[config.mk]
export PLATFORM = ihp-sg13g2
export DESIGN_NAME = instr_fetch_unit
export DESIGN_NICKNAME = d
export VERILOG_FILES = /design/src/rtl/instr_fetch_unit.sv
export SDC_FILE = /design/constraint.sdc
export NUM_CORES = 1
export LEC_CHECK = 0
export BUFFER_PORTS_ARGS = -buffer_cell sg13g2_buf_2
export CAP_MARGIN = 20
export CELL_PAD_IN_SITES_DETAIL_PLACEMENT = 0
export CELL_PAD_IN_SITES_GLOBAL_PLACEMENT = 1
export CORE_ASPECT_RATIO = 1.2
export CORE_MARGIN = 20
export CORE_UTILIZATION = 45
export DETAILED_ROUTE_END_ITERATION = 12
export PLACE_DENSITY = 0.84
export SLEW_MARGIN = 5
export SYNTH_ARGS = -nofsm -noshare
export SYNTH_HDL_FRONTEND = slang
export SYNTH_SLANG_ARGS = --single-unit
[constraint.sdc]
create_clock -name clk -period 4 [get_ports clk]
set_input_delay 0.2 -clock clk [delete_from_list [all_inputs] [get_ports clk]]
set_output_delay 0.2 -clock clk [all_outputs]
set_load 0.01 [all_outputs]
[src/rtl/instr_fetch_unit.sv]
// Instruction fetch front end: owns the PC, runs one req/ack fetch at a time and
// presents the fetched word to decode over a valid/ready handshake with redirects.
module instr_fetch_unit #(
    parameter int unsigned              PC_WIDTH = 32,
    parameter logic [PC_WIDTH-1:0]      RESET_PC = {PC_WIDTH{1'b0}}
) (
    input  logic                clk,
    input  logic                reset,
    output logic                imem_req,
    output logic [PC_WIDTH-1:0] imem_addr,
    input  logic                imem_ack,
    input  logic [31:0]         imem_rdata,
    output logic                instr_valid,
    input  logic                decode_ready,
    output logic [31:0]         instr,
    output logic [6:0]          opcode,
    output logic [PC_WIDTH-1:0] instr_pc,
    input  logic                redirect_valid,
    input  logic [PC_WIDTH-1:0] redirect_pc
);

    typedef enum logic [1:0] {
        S_FETCH = 2'd0,
        S_WAIT  = 2'd1,
        S_ISSUE = 2'd2
    } state_e;

    state_e                state_q, state_d;
    logic [PC_WIDTH-1:0]   pc_q, pc_d;
    logic [PC_WIDTH-1:0]   addr_q, addr_d;
    logic                  squash_q, squash_d;
    logic                  req_q, req_d;
    logic                  valid_q, valid_d;
    logic [31:0]           instr_q, instr_d;
    logic [PC_WIDTH-1:0]   instr_pc_q, instr_pc_d;

    logic [PC_WIDTH-1:0]   redirect_tgt_s;
    logic                  handshake_s;
    logic                  capture_s;
    logic                  unused_low_s;

    assign redirect_tgt_s = {redirect_pc[PC_WIDTH-1:2], 2'b00};
    assign unused_low_s   = ^redirect_pc[1:0];
    assign handshake_s    = valid_q & decode_ready;
    // A returning word is kept only if it was neither squashed earlier nor redirected now.
    assign capture_s      = (state_q == S_WAIT) & imem_ack & ~squash_q & ~redirect_valid;

    // State and datapath registers with synchronous reset.
    always_ff @(posedge clk) begin
        if (reset) begin
            state_q    <= S_FETCH;
            pc_q       <= RESET_PC;
            addr_q     <= RESET_PC;
            squash_q   <= 1'b0;
            req_q      <= 1'b0;
            valid_q    <= 1'b0;
            instr_q    <= 32'd0;
            instr_pc_q <= {PC_WIDTH{1'b0}};
        end else begin
            state_q    <= state_d;
            pc_q       <= pc_d;
            addr_q     <= addr_d;
            squash_q   <= squash_d;
            req_q      <= req_d;
            valid_q    <= valid_d;
            instr_q    <= instr_d;
            instr_pc_q <= instr_pc_d;
        end
    end

    // Next-state logic.
    always_comb begin
        state_d = state_q;
        case (state_q)
            S_FETCH: begin
                if (redirect_valid) begin
                    state_d = S_FETCH;
                end else begin
                    state_d = S_WAIT;
                end
            end
            S_WAIT: begin
                if (imem_ack) begin
                    if (squash_q || redirect_valid) begin
                        state_d = S_FETCH;
                    end else begin
                        state_d = S_ISSUE;
                    end
                end else begin
                    state_d = S_WAIT;
                end
            end
            S_ISSUE: begin
                if (redirect_valid || handshake_s) begin
                    state_d = S_FETCH;
                end else begin
                    state_d = S_ISSUE;
                end
            end
            default: state_d = S_FETCH;
        endcase
    end

    // Next values for the registered outputs, PC and squash flag.
    always_comb begin
        pc_d       = pc_q;
        squash_d   = squash_q;
        valid_d    = valid_q;
        instr_d    = instr_q;
        instr_pc_d = instr_pc_q;

        if (redirect_valid) begin
            pc_d = redirect_tgt_s;
        end else if (handshake_s) begin
            pc_d = pc_q + {{(PC_WIDTH-3){1'b0}}, 3'b100};
        end else begin
            pc_d = pc_q;
        end

        case (state_q)
            S_WAIT: begin
                if (imem_ack) begin
                    squash_d = 1'b0;
                end else if (redirect_valid) begin
                    squash_d = 1'b1;
                end else begin
                    squash_d = squash_q;
                end
            end
            default: squash_d = 1'b0;
        endcase

        if (redirect_valid) begin
            valid_d = 1'b0;
        end else if (capture_s) begin
            valid_d = 1'b1;
        end else if (handshake_s) begin
            valid_d = 1'b0;
        end else begin
            valid_d = valid_q;
        end

        if (capture_s) begin
            instr_d    = imem_rdata;
            instr_pc_d = addr_q;
        end else begin
            instr_d    = instr_q;
            instr_pc_d = instr_pc_q;
        end

        // An in-flight request keeps its address even after a redirect moves the PC.
        if ((state_q == S_WAIT) && (state_d == S_WAIT)) begin
            addr_d = addr_q;
        end else begin
            addr_d = pc_d;
        end

        req_d = (state_d == S_WAIT);
    end

    assign imem_req    = req_q;
    assign imem_addr   = addr_q;
    assign instr_valid = valid_q;
    assign instr       = instr_q;
    assign instr_pc    = instr_pc_q;
    assign opcode      = valid_q ? instr_q[6:0] : 7'd0;

endmodule
==> flow_metrics.py, run 1 <==
metrics = {
    "run_status": {
        "status": "finished, violations left",
        "violations": "max-fanout violations",
    },
    "route": {
        "num_vias": 5701,
        "wl_per_cell_um": 23.8,
        "ant_nets": 0,
        "drc": 0,
        "metal3_length_um": 11800,
        "wl_metal2_um": 13800,
        "drt_wl_total_um": 25900,
        "first_pass_iters": 4,
        "first_iter_violations": 225,
        "dr_wl_metal4_um": 351,
        "vias_per_cell": 5.23,
    },
    "timing": {
        "timing.fmax_mhz": 538,
        "final-setup-viol-count": 0,
        "finalSetupTns_ps": 0,
        "timing.final.crit_share_pct": 46.5,
        "tightest_slew_ps": 468,
        "layout_min_cycle_time_ps": 1860,
        "final_max_slew_viol_count": 0,
        "setup_slack_ps": 2140,
        "finalHoldViolCount": 0,
        "relSlewSlack_pct": 81.3,
        "drv_fanout": 1,
        "grt_setup_unrepaired": "false",
        "finClkSkew_ps": 4.58,
    },
    "run": {
        "drv_cap": 0,
    },
    "die": {
        "start_util_pct": 46.4,
        "num_rows": 45,
        "n_tap_cell": 0,
        "die_area_um2": 39800,
        "die_h_um": 215,
        "die_x_um": 186,
        "core_area_um2": 24700,
        "io_pins": 174,
    },
    "clock_tree": {
        "ctsResizeCount": 0,
        "cts_inserted_buffers": 49,
        "clkTransAtPathRegs_ps": 20,
        "cts_tree": "done",
        "root_buffer": "buf_8",
        "h-tree-depth": 5,
        "cts_buffer_depth": 3,
        "cts.sinks": 132,
        "clkLatencyLatePin_ps": 360,
    },
    "setup_path": {
        "timing.rr.start": "instr_valid$_SDFFE_PP0P_",
        "r2r_cells": 6,
        "reg2reg_to": "imem_addr[30]$_SDFFE_PP0N_",
        "worstSetupStartpointType": "flip-flop",
        "endpoint_kind": "flip-flop",
        "reg2reg_slack_ps": 2140,
        "crit_fanout": 8,
        "crit_required_ps": 4220,
        "worstPathArrival_ps": 2080,
        "crit_type": "flip-flop to flip-flop",
    },
    "synth": {
        "netlist_area_um2": 11400,
        "syn_avg_cell_area_um2": 16.2,
        "ys_warn_count": 1,
        "synth.ff_latch_count": 132,
        "ys_top_cells_by_count": "nand2_1, dfrbpq_1, a21oi_1",
        "synth.most_common_cell": "nand2_1",
        "yosys.area.top_type": "dfrbpq_1",
        "synth.yosys.seq_area_share_pct": 56.5,
        "synth_area_leaders": "dfrbpq_1, nand2_1, a21oi_1",
        "ys_types": 31,
        "synth_top_area_share_pct": 56.5,
        "synth_ff_type": "dfrbpq_1",
        "syn_inst": 707,
    },
    "finish": {
        "syn_to_final_growth_pct": 38.3,
        "nets": 1157,
        "n_antenna_cell": 0,
        "final_layout_size_suffix_gt1_share_pct": 20.3,
        "utilization_pct": 64.2,
    },
    "power": {
        "sw_frac_of_total_pct": 16.5,
        "comb_power_share_pct": 5.4,
        "peakVddDrop_mv": 9.08,
        "seqPwrFrac_pct": 50.3,
        "p_leak_uw": 0.643,
        "pwr_density_cell_nw_per_um2": 237,
        "p_clk_share_pct": 44.3,
        "p_sw_uw": 619,
        "p_int_uw": 3130,
    },
    "global_route": {
        "grt_pass1_wl_um": 39200,
        "antenna_found_initial": 0,
        "grt.total_usage_pct": 8.65,
        "grt_start_max_net_pins": 17,
        "grt_pass1_vias": 5805,
        "grt.overflow.total": 0,
    },
    "hold_path": {
        "whs_path_depth": 3,
        "whs_endpoint": "instr[16]$_SDFFE_PP0P_",
        "min_path_type": "primary input to flip-flop",
        "hold_start": "imem_rdata[16]",
    },
    "place": {
        "globalplace.congestion": 0.507,
        "io_buffers": 171,
        "preCtsSetupSlack_ps": 2100,
        "hpwlAfterDp_um": 20500,
    },
}
## state kept, by name (all words and copies together), names as in the netlist
signal,cells
instr_pc,32
pc_q,32
squash_q,1
state_q,2
imem_addr,32
instr,32
instr_valid,1
## worst max-delay path, stage by stage (launching register included)
cell      delay (ps)
dfrbpq_1         230
nand4_1          300
nor4_1           480
buf_1            260
nand4_1          160
xor2_1           140
a221oi_1         140
## cell families (layout without fill, tap and decap cells)
kind of cell              Yosys count  count (layout)  share of synthesized area (%)
AOI/OAI and AO/OA                 139             139                           11.4
DFF                               132             132                           56.5
muxes                              10              10                           1.59
buffers and inverters              97             349                           5.85
other                               1             132                         0.0634
and+or+nand+nor                   320             320                           23.5
xor gates and xnor gates            8               8                           1.01
## metal layers
metal	track usage [%]	vias to the layer above	share of wire, %
Metal1	-	3119	-
Metal2	21.6	2515	53
Metal3	13.9	65	45
Metal4	0	2	1.4
Metal5	0	-	0.0077
## area by class of cell
class / count / area (um2)
clock buffers: 49 / 1500
clock inverters: 4 / 21.8
fillers: 1308 / 8840
inverters: 43 / 234
multi-input cells: 477 / 4300
flip-flops and latches: 132 / 6470
tie cells: 132 / 958
repair buffers: 253 / 2340
## worst max path at each step
stage,from,end,slack [ps],cells after the start
floorplan,pc_q[2]$_SDFF_PP0_,pc_q[20]$_SDFF_PP0_,2730,7
global placement,decode_ready,imem_addr[31]$_SDFFE_PP0N_,2140,7
detailed placement,decode_ready,imem_addr[30]$_SDFFE_PP0N_,2100,7
CTS,pc_q[2]$_SDFF_PP0_,imem_addr[30]$_SDFFE_PP0N_,2160,6
global route,instr_valid$_SDFFE_PP0P_,imem_addr[30]$_SDFFE_PP0N_,1990,6
finish,instr_valid$_SDFFE_PP0P_,imem_addr[30]$_SDFFE_PP0N_,2140,6
## cell usage in the layout, fill, tap and decap left out, types with 5 or more instances in the layout
master and count:
buf_1 61, a22oi_1 14, tiehi 132, inv_1 47, xnor2_1 5, nand2b_1 7
mux2_1 10, or3_1 7, buf_8 33, nand2_1 153, buf_2 171, nor2_1 37
nor3_1 28, and2_1 12, a21oi_1 86, nand4_1 7, dfrbpq_1 132, dlygate4sd3_1 21
and3_1 6, o21ai_1 34, nor2b_1 9, nor4_1 6, nand3_1 36, buf_16 16
## timing repair
item | in CTS | in global routing
hold buffers | 20 | 1
setup buffers | 0 | 0
endpoints found under the hold margin | 20 | 1
## metrics by stage
stage	cell area (um2)	instances	total power (uW)	hold slack (ps)
3_5_place_dp	14000	1016	2090	262
6_report	15800	1090	3750	16.4
5_1_grt	15800	1090	3870	4.18
2_1_floorplan	12400	838	2000	249
4_1_cts	15800	1089	3770	1.15
3_3_place_gp	14000	1016	2080	260
## power by group through the flow
stage / combinational (uW) / clock, uW / sequential [uW]
after floorplan: 99.2 / 0 / 1900
after global placement: 186 / 0 / 1900
after detailed placement: 187 / 0 / 1900
after CTS: 200 / 1680 / 1890
after global routing: 225 / 1750 / 1890
final: 201 / 1660 / 1890
Note: power is estimated with default switching activity, not from simulation.
==> inputs of run 2 (changes only) <==
CORE_UTILIZATION = 42   (was 45)
PLACE_DENSITY = 0.79   (was 0.84)
clock period = 1.9 ns   (was 4 ns; I/O delays follow)
==> run 2 against run 1 <==
  * Count of clock-buffer cells in the layout unchanged
  * Wire length grew 6.4%
  * Sequential power is 110% higher
  * Critical endpoint is now pc_q[27]$_SDFF_PP0_
  * Final cell count up 3.9%
  * Setup slack lost 1800 ps
  * The run still ends with max-fanout violations unresolved
  * Largest power group unchanged
==> flow_metrics.py, run 2 (synthesis results as in run 1) <==
metrics = {
    "finish": {
        "final_layout_size_suffix_gt1_share_pct": 20.1,
        "syn_to_final_growth_pct": 43.8,
        "final_cells": 1133,
        "final_cell_mix": "buf_2, nand2_1, dfrbpq_1, tiehi, a21oi_1",
        "mostFrequentLayoutCell": "buf_2",
        "n_antenna_cell": 0,
        "fillerInstances": 1393,
        "utilization_pct": 61.7,
        "nets": 1200,
    },
    "setup_path": {
        "reg2reg_to": "pc_q[27]$_SDFF_PP0_",
        "worstPathArrival_ps": 1790,
        "crit_required_ps": 2130,
        "timing.critical_path.depth": 7,
        "max_stage_delay_ps": 240,
        "r2r_cells": 7,
        "crit_fanout": 8,
        "cp_num_buf_inv": 2,
        "timing.rr.start": "pc_q[4]$_SDFF_PP0_",
        "endpoint_kind": "flip-flop",
        "path_delay_family": "simple AND/OR/NAND/NOR gates",
        "cp_cell_sequence": "nand3_1 > nor4_1 > buf_2 > buf_1 > nand4_1 > xor2_1 > o21ai_1",
        "crit_type": "flip-flop to flip-flop",
        "worstSetupStartpointType": "flip-flop",
        "reg2reg_slack_ps": 350,
        "crit_slowest_cell": "dfrbpq_1",
        "crit_path_start": "pc_q[4]$_SDFF_PP0_",
    },
    "run_status": {
        "status": "finished, violations left",
        "violations": "max-fanout violations",
    },
    "place": {
        "globalplace.congestion": 0.561,
        "post-place-cells": 1026,
        "hpwlAfterDp_um": 21200,
        "io_buffers": 171,
        "preCtsSetupSlack_ps": 358,
    },
    "clock_tree": {
        "cts_inserted_buffers": 49,
        "cts_buffer_depth": 3,
        "clkLatencyLatePin_ps": 370,
        "cts_setup_buffers": 0,
        "root_buffer": "buf_8",
        "clkTransAtPathRegs_ps": 30,
        "cts.sinks": 132,
        "cts_tree": "done",
        "h-tree-depth": 5,
    },
    "hold_path": {
        "whs_path_depth": 3,
        "hold_start": "redirect_pc[12]",
        "min_path_type": "primary input to flip-flop",
        "whs_endpoint": "pc_q[12]$_SDFF_PP0_",
    },
    "die": {
        "die_area_um2": 42100,
        "start_util_pct": 42.9,
        "io_pins": 174,
        "die_x_um": 191,
        "core_area_um2": 26700,
        "die_h_um": 221,
        "n_tap_cell": 0,
        "num_rows": 47,
    },
    "timing": {
        "grt_setup_unrepaired": "false",
        "final_max_slew_viol_count": 0,
        "tightest_slew_ps": 397,
        "setup_slack_ps": 346,
        "layout_min_cycle_time_ps": 1550,
        "drv_fanout": 1,
        "timing.fmax_mhz": 644,
        "relSlewSlack_pct": 84.2,
        "finalSetupTns_ps": 0,
        "timing.final.crit_share_pct": 81.8,
        "finalHoldViolCount": 0,
        "finClkSkew_ps": 5.89,
        "final-setup-viol-count": 0,
    },
    "global_route": {
        "grt_pass1_wl_um": 41700,
        "grt.total_usage_pct": 8.79,
        "antenna_found_initial": 0,
        "grt.overflow.total": 0,
        "grt_start_max_net_pins": 17,
        "grt_pass1_vias": 6161,
    },
    "route": {
        "vias_per_cell": 5.23,
        "ant_nets": 0,
        "wl_per_cell_um": 24.3,
        "num_vias": 5922,
        "drc": 0,
        "drt_wl_total_um": 27500,
        "first_pass_iters": 4,
        "first_iter_violations": 181,
    },
    "power": {
        "p_leak_uw": 0.752,
        "power_uw": 7970,
        "peakVddDrop_mv": 20.1,
        "pwr_density_cell_nw_per_um2": 484,
    },
    "run": {
        "drv_cap": 0,
    },
}
## run 2: timing repair
item,in CTS,in global routing
setup endpoints to repair,0,0
endpoints found under the hold margin,55,0
hold buffers,54,0
resized for setup,0,0
## run 2: through the flow
step	hold slack (ps)	area [um2]
floorplan	201	12400
global placement	260	14000
detailed placement	266	14000
CTS	5.44	16500
global route	13.2	16500
finish	19.6	16500
## run 2: layout make-up
class / instances / area, um2 / share of cell area [%]
inverters: 43 / 234 / 1.42
tie cells: 132 / 958 / 5.82
repair buffers: 296 / 2970 / 18.1
flip-flops and latches: 132 / 6470 / 39.3
clock buffers: 49 / 1500 / 9.14
clock inverters: 4 / 21.8 / 0.132
multi-input cells: 477 / 4300 / 26.1
## run 2: worst max path at each step
stage                                       endpoint
after floorplan                  pc_q[20]$_SDFF_PP0_
after global placement    imem_addr[18]$_SDFFE_PP0N_
after detailed placement  imem_addr[27]$_SDFFE_PP0N_
after CTS                 imem_addr[18]$_SDFFE_PP0N_
after global routing      imem_addr[18]$_SDFFE_PP0N_
final                            pc_q[27]$_SDFF_PP0_
## run 2: layer usage
metal / vias to the layer above / routed length, um / global-route usage, %
Metal5: - / 0 / 0
Metal4: 0 / 291 / 0
Metal3: 53 / 12600 / 14.0
Metal2: 2676 / 14600 / 22.1
Metal1: 3193 / - / -
## run 2: where the power goes
part | internal, uW | switching, uW
Combinational | 221 | 253
Sequential | 3910 | 60.6
Clock | 2500 | 1030
## run 2: tightest hold or removal path, cell delays in order
cell      delay, ps
buf_2            60
a221oi_1        100
nor2_1           60
==> inputs of run 3 (changes only) <==
CORE_UTILIZATION = 38   (was 42)
PLACE_DENSITY = 0.75   (was 0.79)
clock period = 1.25 ns   (was 1.9 ns; I/O delays follow)
==> run 3 against run 2 <==
  * The run ends with max-fanout violations, negative setup slack unresolved
  * Die area rose by 8.4%
  * Highest routed layer unchanged
  * Power rose by 53%
  * Sequential cell count did not move
  * Count of clock-buffer cells in the layout did not move
  * Critical endpoint is now imem_addr[20]$_SDFFE_PP0N_
==> flow_metrics.py, run 3 (synthesis results as in run 1) <==
metrics = {
    "timing": {
        "timing.final.crit_share_pct": 105,
        "finalHoldViolCount": 0,
        "tightest_slew_ps": 282,
        "setup_slack_ps": -64.9,
        "relSlewSlack_pct": 88.8,
        "layout_min_cycle_time_ps": 1310,
        "grt_setup_unrepaired": "true",
        "final-setup-viol-count": 15,
        "finalSetupTns_ps": -565,
        "final_max_slew_viol_count": 0,
        "drv_fanout": 1,
        "finClkSkew_ps": 4.71,
        "timing.fmax_mhz": 760,
    },
    "route": {
        "ant_nets": 0,
        "drt_wl_total_um": 28600,
        "wl_per_cell_um": 23.8,
        "first_iter_violations": 286,
        "num_vias": 6160,
        "drc": 0,
        "first_pass_iters": 4,
        "vias_per_cell": 5.12,
    },
    "hold_path": {
        "hold_start": "redirect_pc[31]",
        "min_path_type": "primary input to flip-flop",
        "whs_endpoint": "pc_q[31]$_SDFF_PP0_",
        "whs_path_depth": 5,
    },
    "die": {
        "io_pins": 174,
        "core_area_um2": 29200,
        "die_x_um": 198,
        "start_util_pct": 39.1,
        "n_tap_cell": 0,
        "num_rows": 49,
        "die_area_um2": 45700,
        "die_h_um": 230,
    },
    "power": {
        "p_leak_uw": 0.845,
        "seqPwrFrac_pct": 49.5,
        "peakVddDrop_mv": 12.2,
        "p_int_uw": 10100,
        "sw_frac_of_total_pct": 16.8,
        "pwr_density_cell_nw_per_um2": 692,
        "p_sw_uw": 2050,
        "p_clk_share_pct": 43.9,
        "comb_power_share_pct": 6.6,
    },
    "finish": {
        "n_antenna_cell": 0,
        "utilization_pct": 60.2,
        "syn_to_final_growth_pct": 53.8,
        "final_layout_size_suffix_gt1_share_pct": 25.0,
        "nets": 1270,
        "mostFrequentLayoutCell": "buf_2",
        "fin_area_um2": 17600,
        "fillerInstances": 1589,
        "final_cell_mix": "buf_2, nand2_1, tiehi",
        "final_cells": 1203,
    },
    "setup_path": {
        "max_stage_delay_ps": 270,
        "crit_required_ps": 1490,
        "reg2reg_to": "imem_addr[20]$_SDFFE_PP0N_",
        "crit_type": "flip-flop to flip-flop",
        "crit_slowest_cell": "or4_1",
        "reg2reg_slack_ps": -60,
        "worstSetupStartpointType": "flip-flop",
        "endpoint_kind": "flip-flop",
        "worstPathArrival_ps": 1550,
        "crit_fanout": 4,
        "r2r_cells": 7,
        "timing.rr.start": "pc_q[13]$_SDFF_PP0_",
        "cp_cell_sequence": "nand3_1 > or4_1 > buf_8 > buf_1 > nor3_2 > mux2_1 > o21ai_1",
    },
    "clock_tree": {
        "cts_buffer_depth": 3,
        "clkLatencyLatePin_ps": 370,
        "cts_inserted_buffers": 49,
        "clkTransAtPathRegs_ps": 20,
        "cts.sinks": 132,
        "cts_tree": "done",
        "h-tree-depth": 5,
        "root_buffer": "buf_8",
    },
    "global_route": {
        "grt_use_metal4_pct": 0,
        "grt_pass1_vias": 6374,
        "grt.metal3_usage_pct": 13.3,
        "grt_pass1_wl_um": 42700,
        "grt_start_max_net_pins": 17,
        "grt.total_usage_pct": 8.28,
        "grt_use_metal2_pct": 20.7,
        "antenna_found_initial": 0,
        "top_usage_layer": "Metal2",
        "grt.overflow.total": 0,
    },
    "place": {
        "post-place-cells": 1074,
        "globalplace.congestion": 0.545,
        "hpwlAfterDp_um": 22100,
        "place_area_um2": 14600,
        "io_buffers": 171,
    },
    "run": {
        "drv_cap": 0,
    },
    "run_status": {
        "status": "finished, violations left",
        "violations": "max-fanout violations, negative setup slack",
    },
}
run 3: worst max path at each step:
| stage | to | from | slack [ps] | depth (start not counted) |
|---|---|---|---|---|
| after floorplan | pc_q[20]$_SDFF_PP0_ | pc_q[2]$_SDFF_PP0_ | -3 | 7 |
| after global placement | pc_q[26]$_SDFF_PP0_ | pc_q[3]$_SDFF_PP0_ | -90 | 7 |
| after detailed placement | imem_addr[24]$_SDFFE_PP0N_ | pc_q[3]$_SDFF_PP0_ | -90 | 7 |
| after CTS | imem_addr[12]$_SDFFE_PP0N_ | pc_q[3]$_SDFF_PP0_ | -10 | 8 |
| after global routing | imem_addr[23]$_SDFFE_PP0N_ | pc_q[13]$_SDFF_PP0_ | -130 | 8 |
| final | imem_addr[20]$_SDFFE_PP0N_ | pc_q[13]$_SDFF_PP0_ | -60 | 7 |
run 3: power by group through the flow:
stage / Clock (uW) / Sequential (uW) / Combinational [uW]
5_1_grt: 5640 / 6050 / 884
2_1_floorplan: 0 / 6070 / 317
3_5_place_dp: 0 / 6070 / 661
6_report: 5340 / 6030 / 801
4_1_cts: 5410 / 6030 / 784
3_3_place_gp: 0 / 6070 / 660
run 3: area by class of cell:
cell class                 instances  area [um2]  area share, %
clock buffer                      49        1500           8.55
clock inverter                     4        21.8          0.124
inverter                          43         236           1.34
multi-input combinational        477        4510           25.6
sequential                       132        6470           36.8
tie                              132         958           5.44
timing repair buffer             366        3900           22.1
run 3: routing by layer:
layer / up-vias / routed length, um
Metal1: 3346 / -
Metal3: 77 / 12900
Metal4: 0 / 477
Metal2: 2737 / 15300
Metal5: - / 0
run 3: through the flow:
stage,hold slack [ps],power [uW],setup slack [ps]
2_1_floorplan,168,6390,-3.15
3_3_place_gp,234,6730,-91.2
3_5_place_dp,237,6730,-92.1
4_1_cts,17.6,12200,-11.4
5_1_grt,32.7,12600,-131
6_report,31.1,12200,-64.9
run 3: repair_timing:
item / CTS / global route
setup buffers: 3 / 16
pin swaps: 8 / 39
endpoints found under the setup margin: 41 / 64
hold endpoints to repair: 71 / 1
gates cloned: 0 / 0
resized for setup: 17 / 36
hold buffers: 60 / 1
run 3: worst max-delay path: cells and delay by family (launching register included):
family          cells  cell delay (ps)
compound gates      1               90
flops               1              190
buf+inv             2              170
mux                 1              200
simple gates        3              530
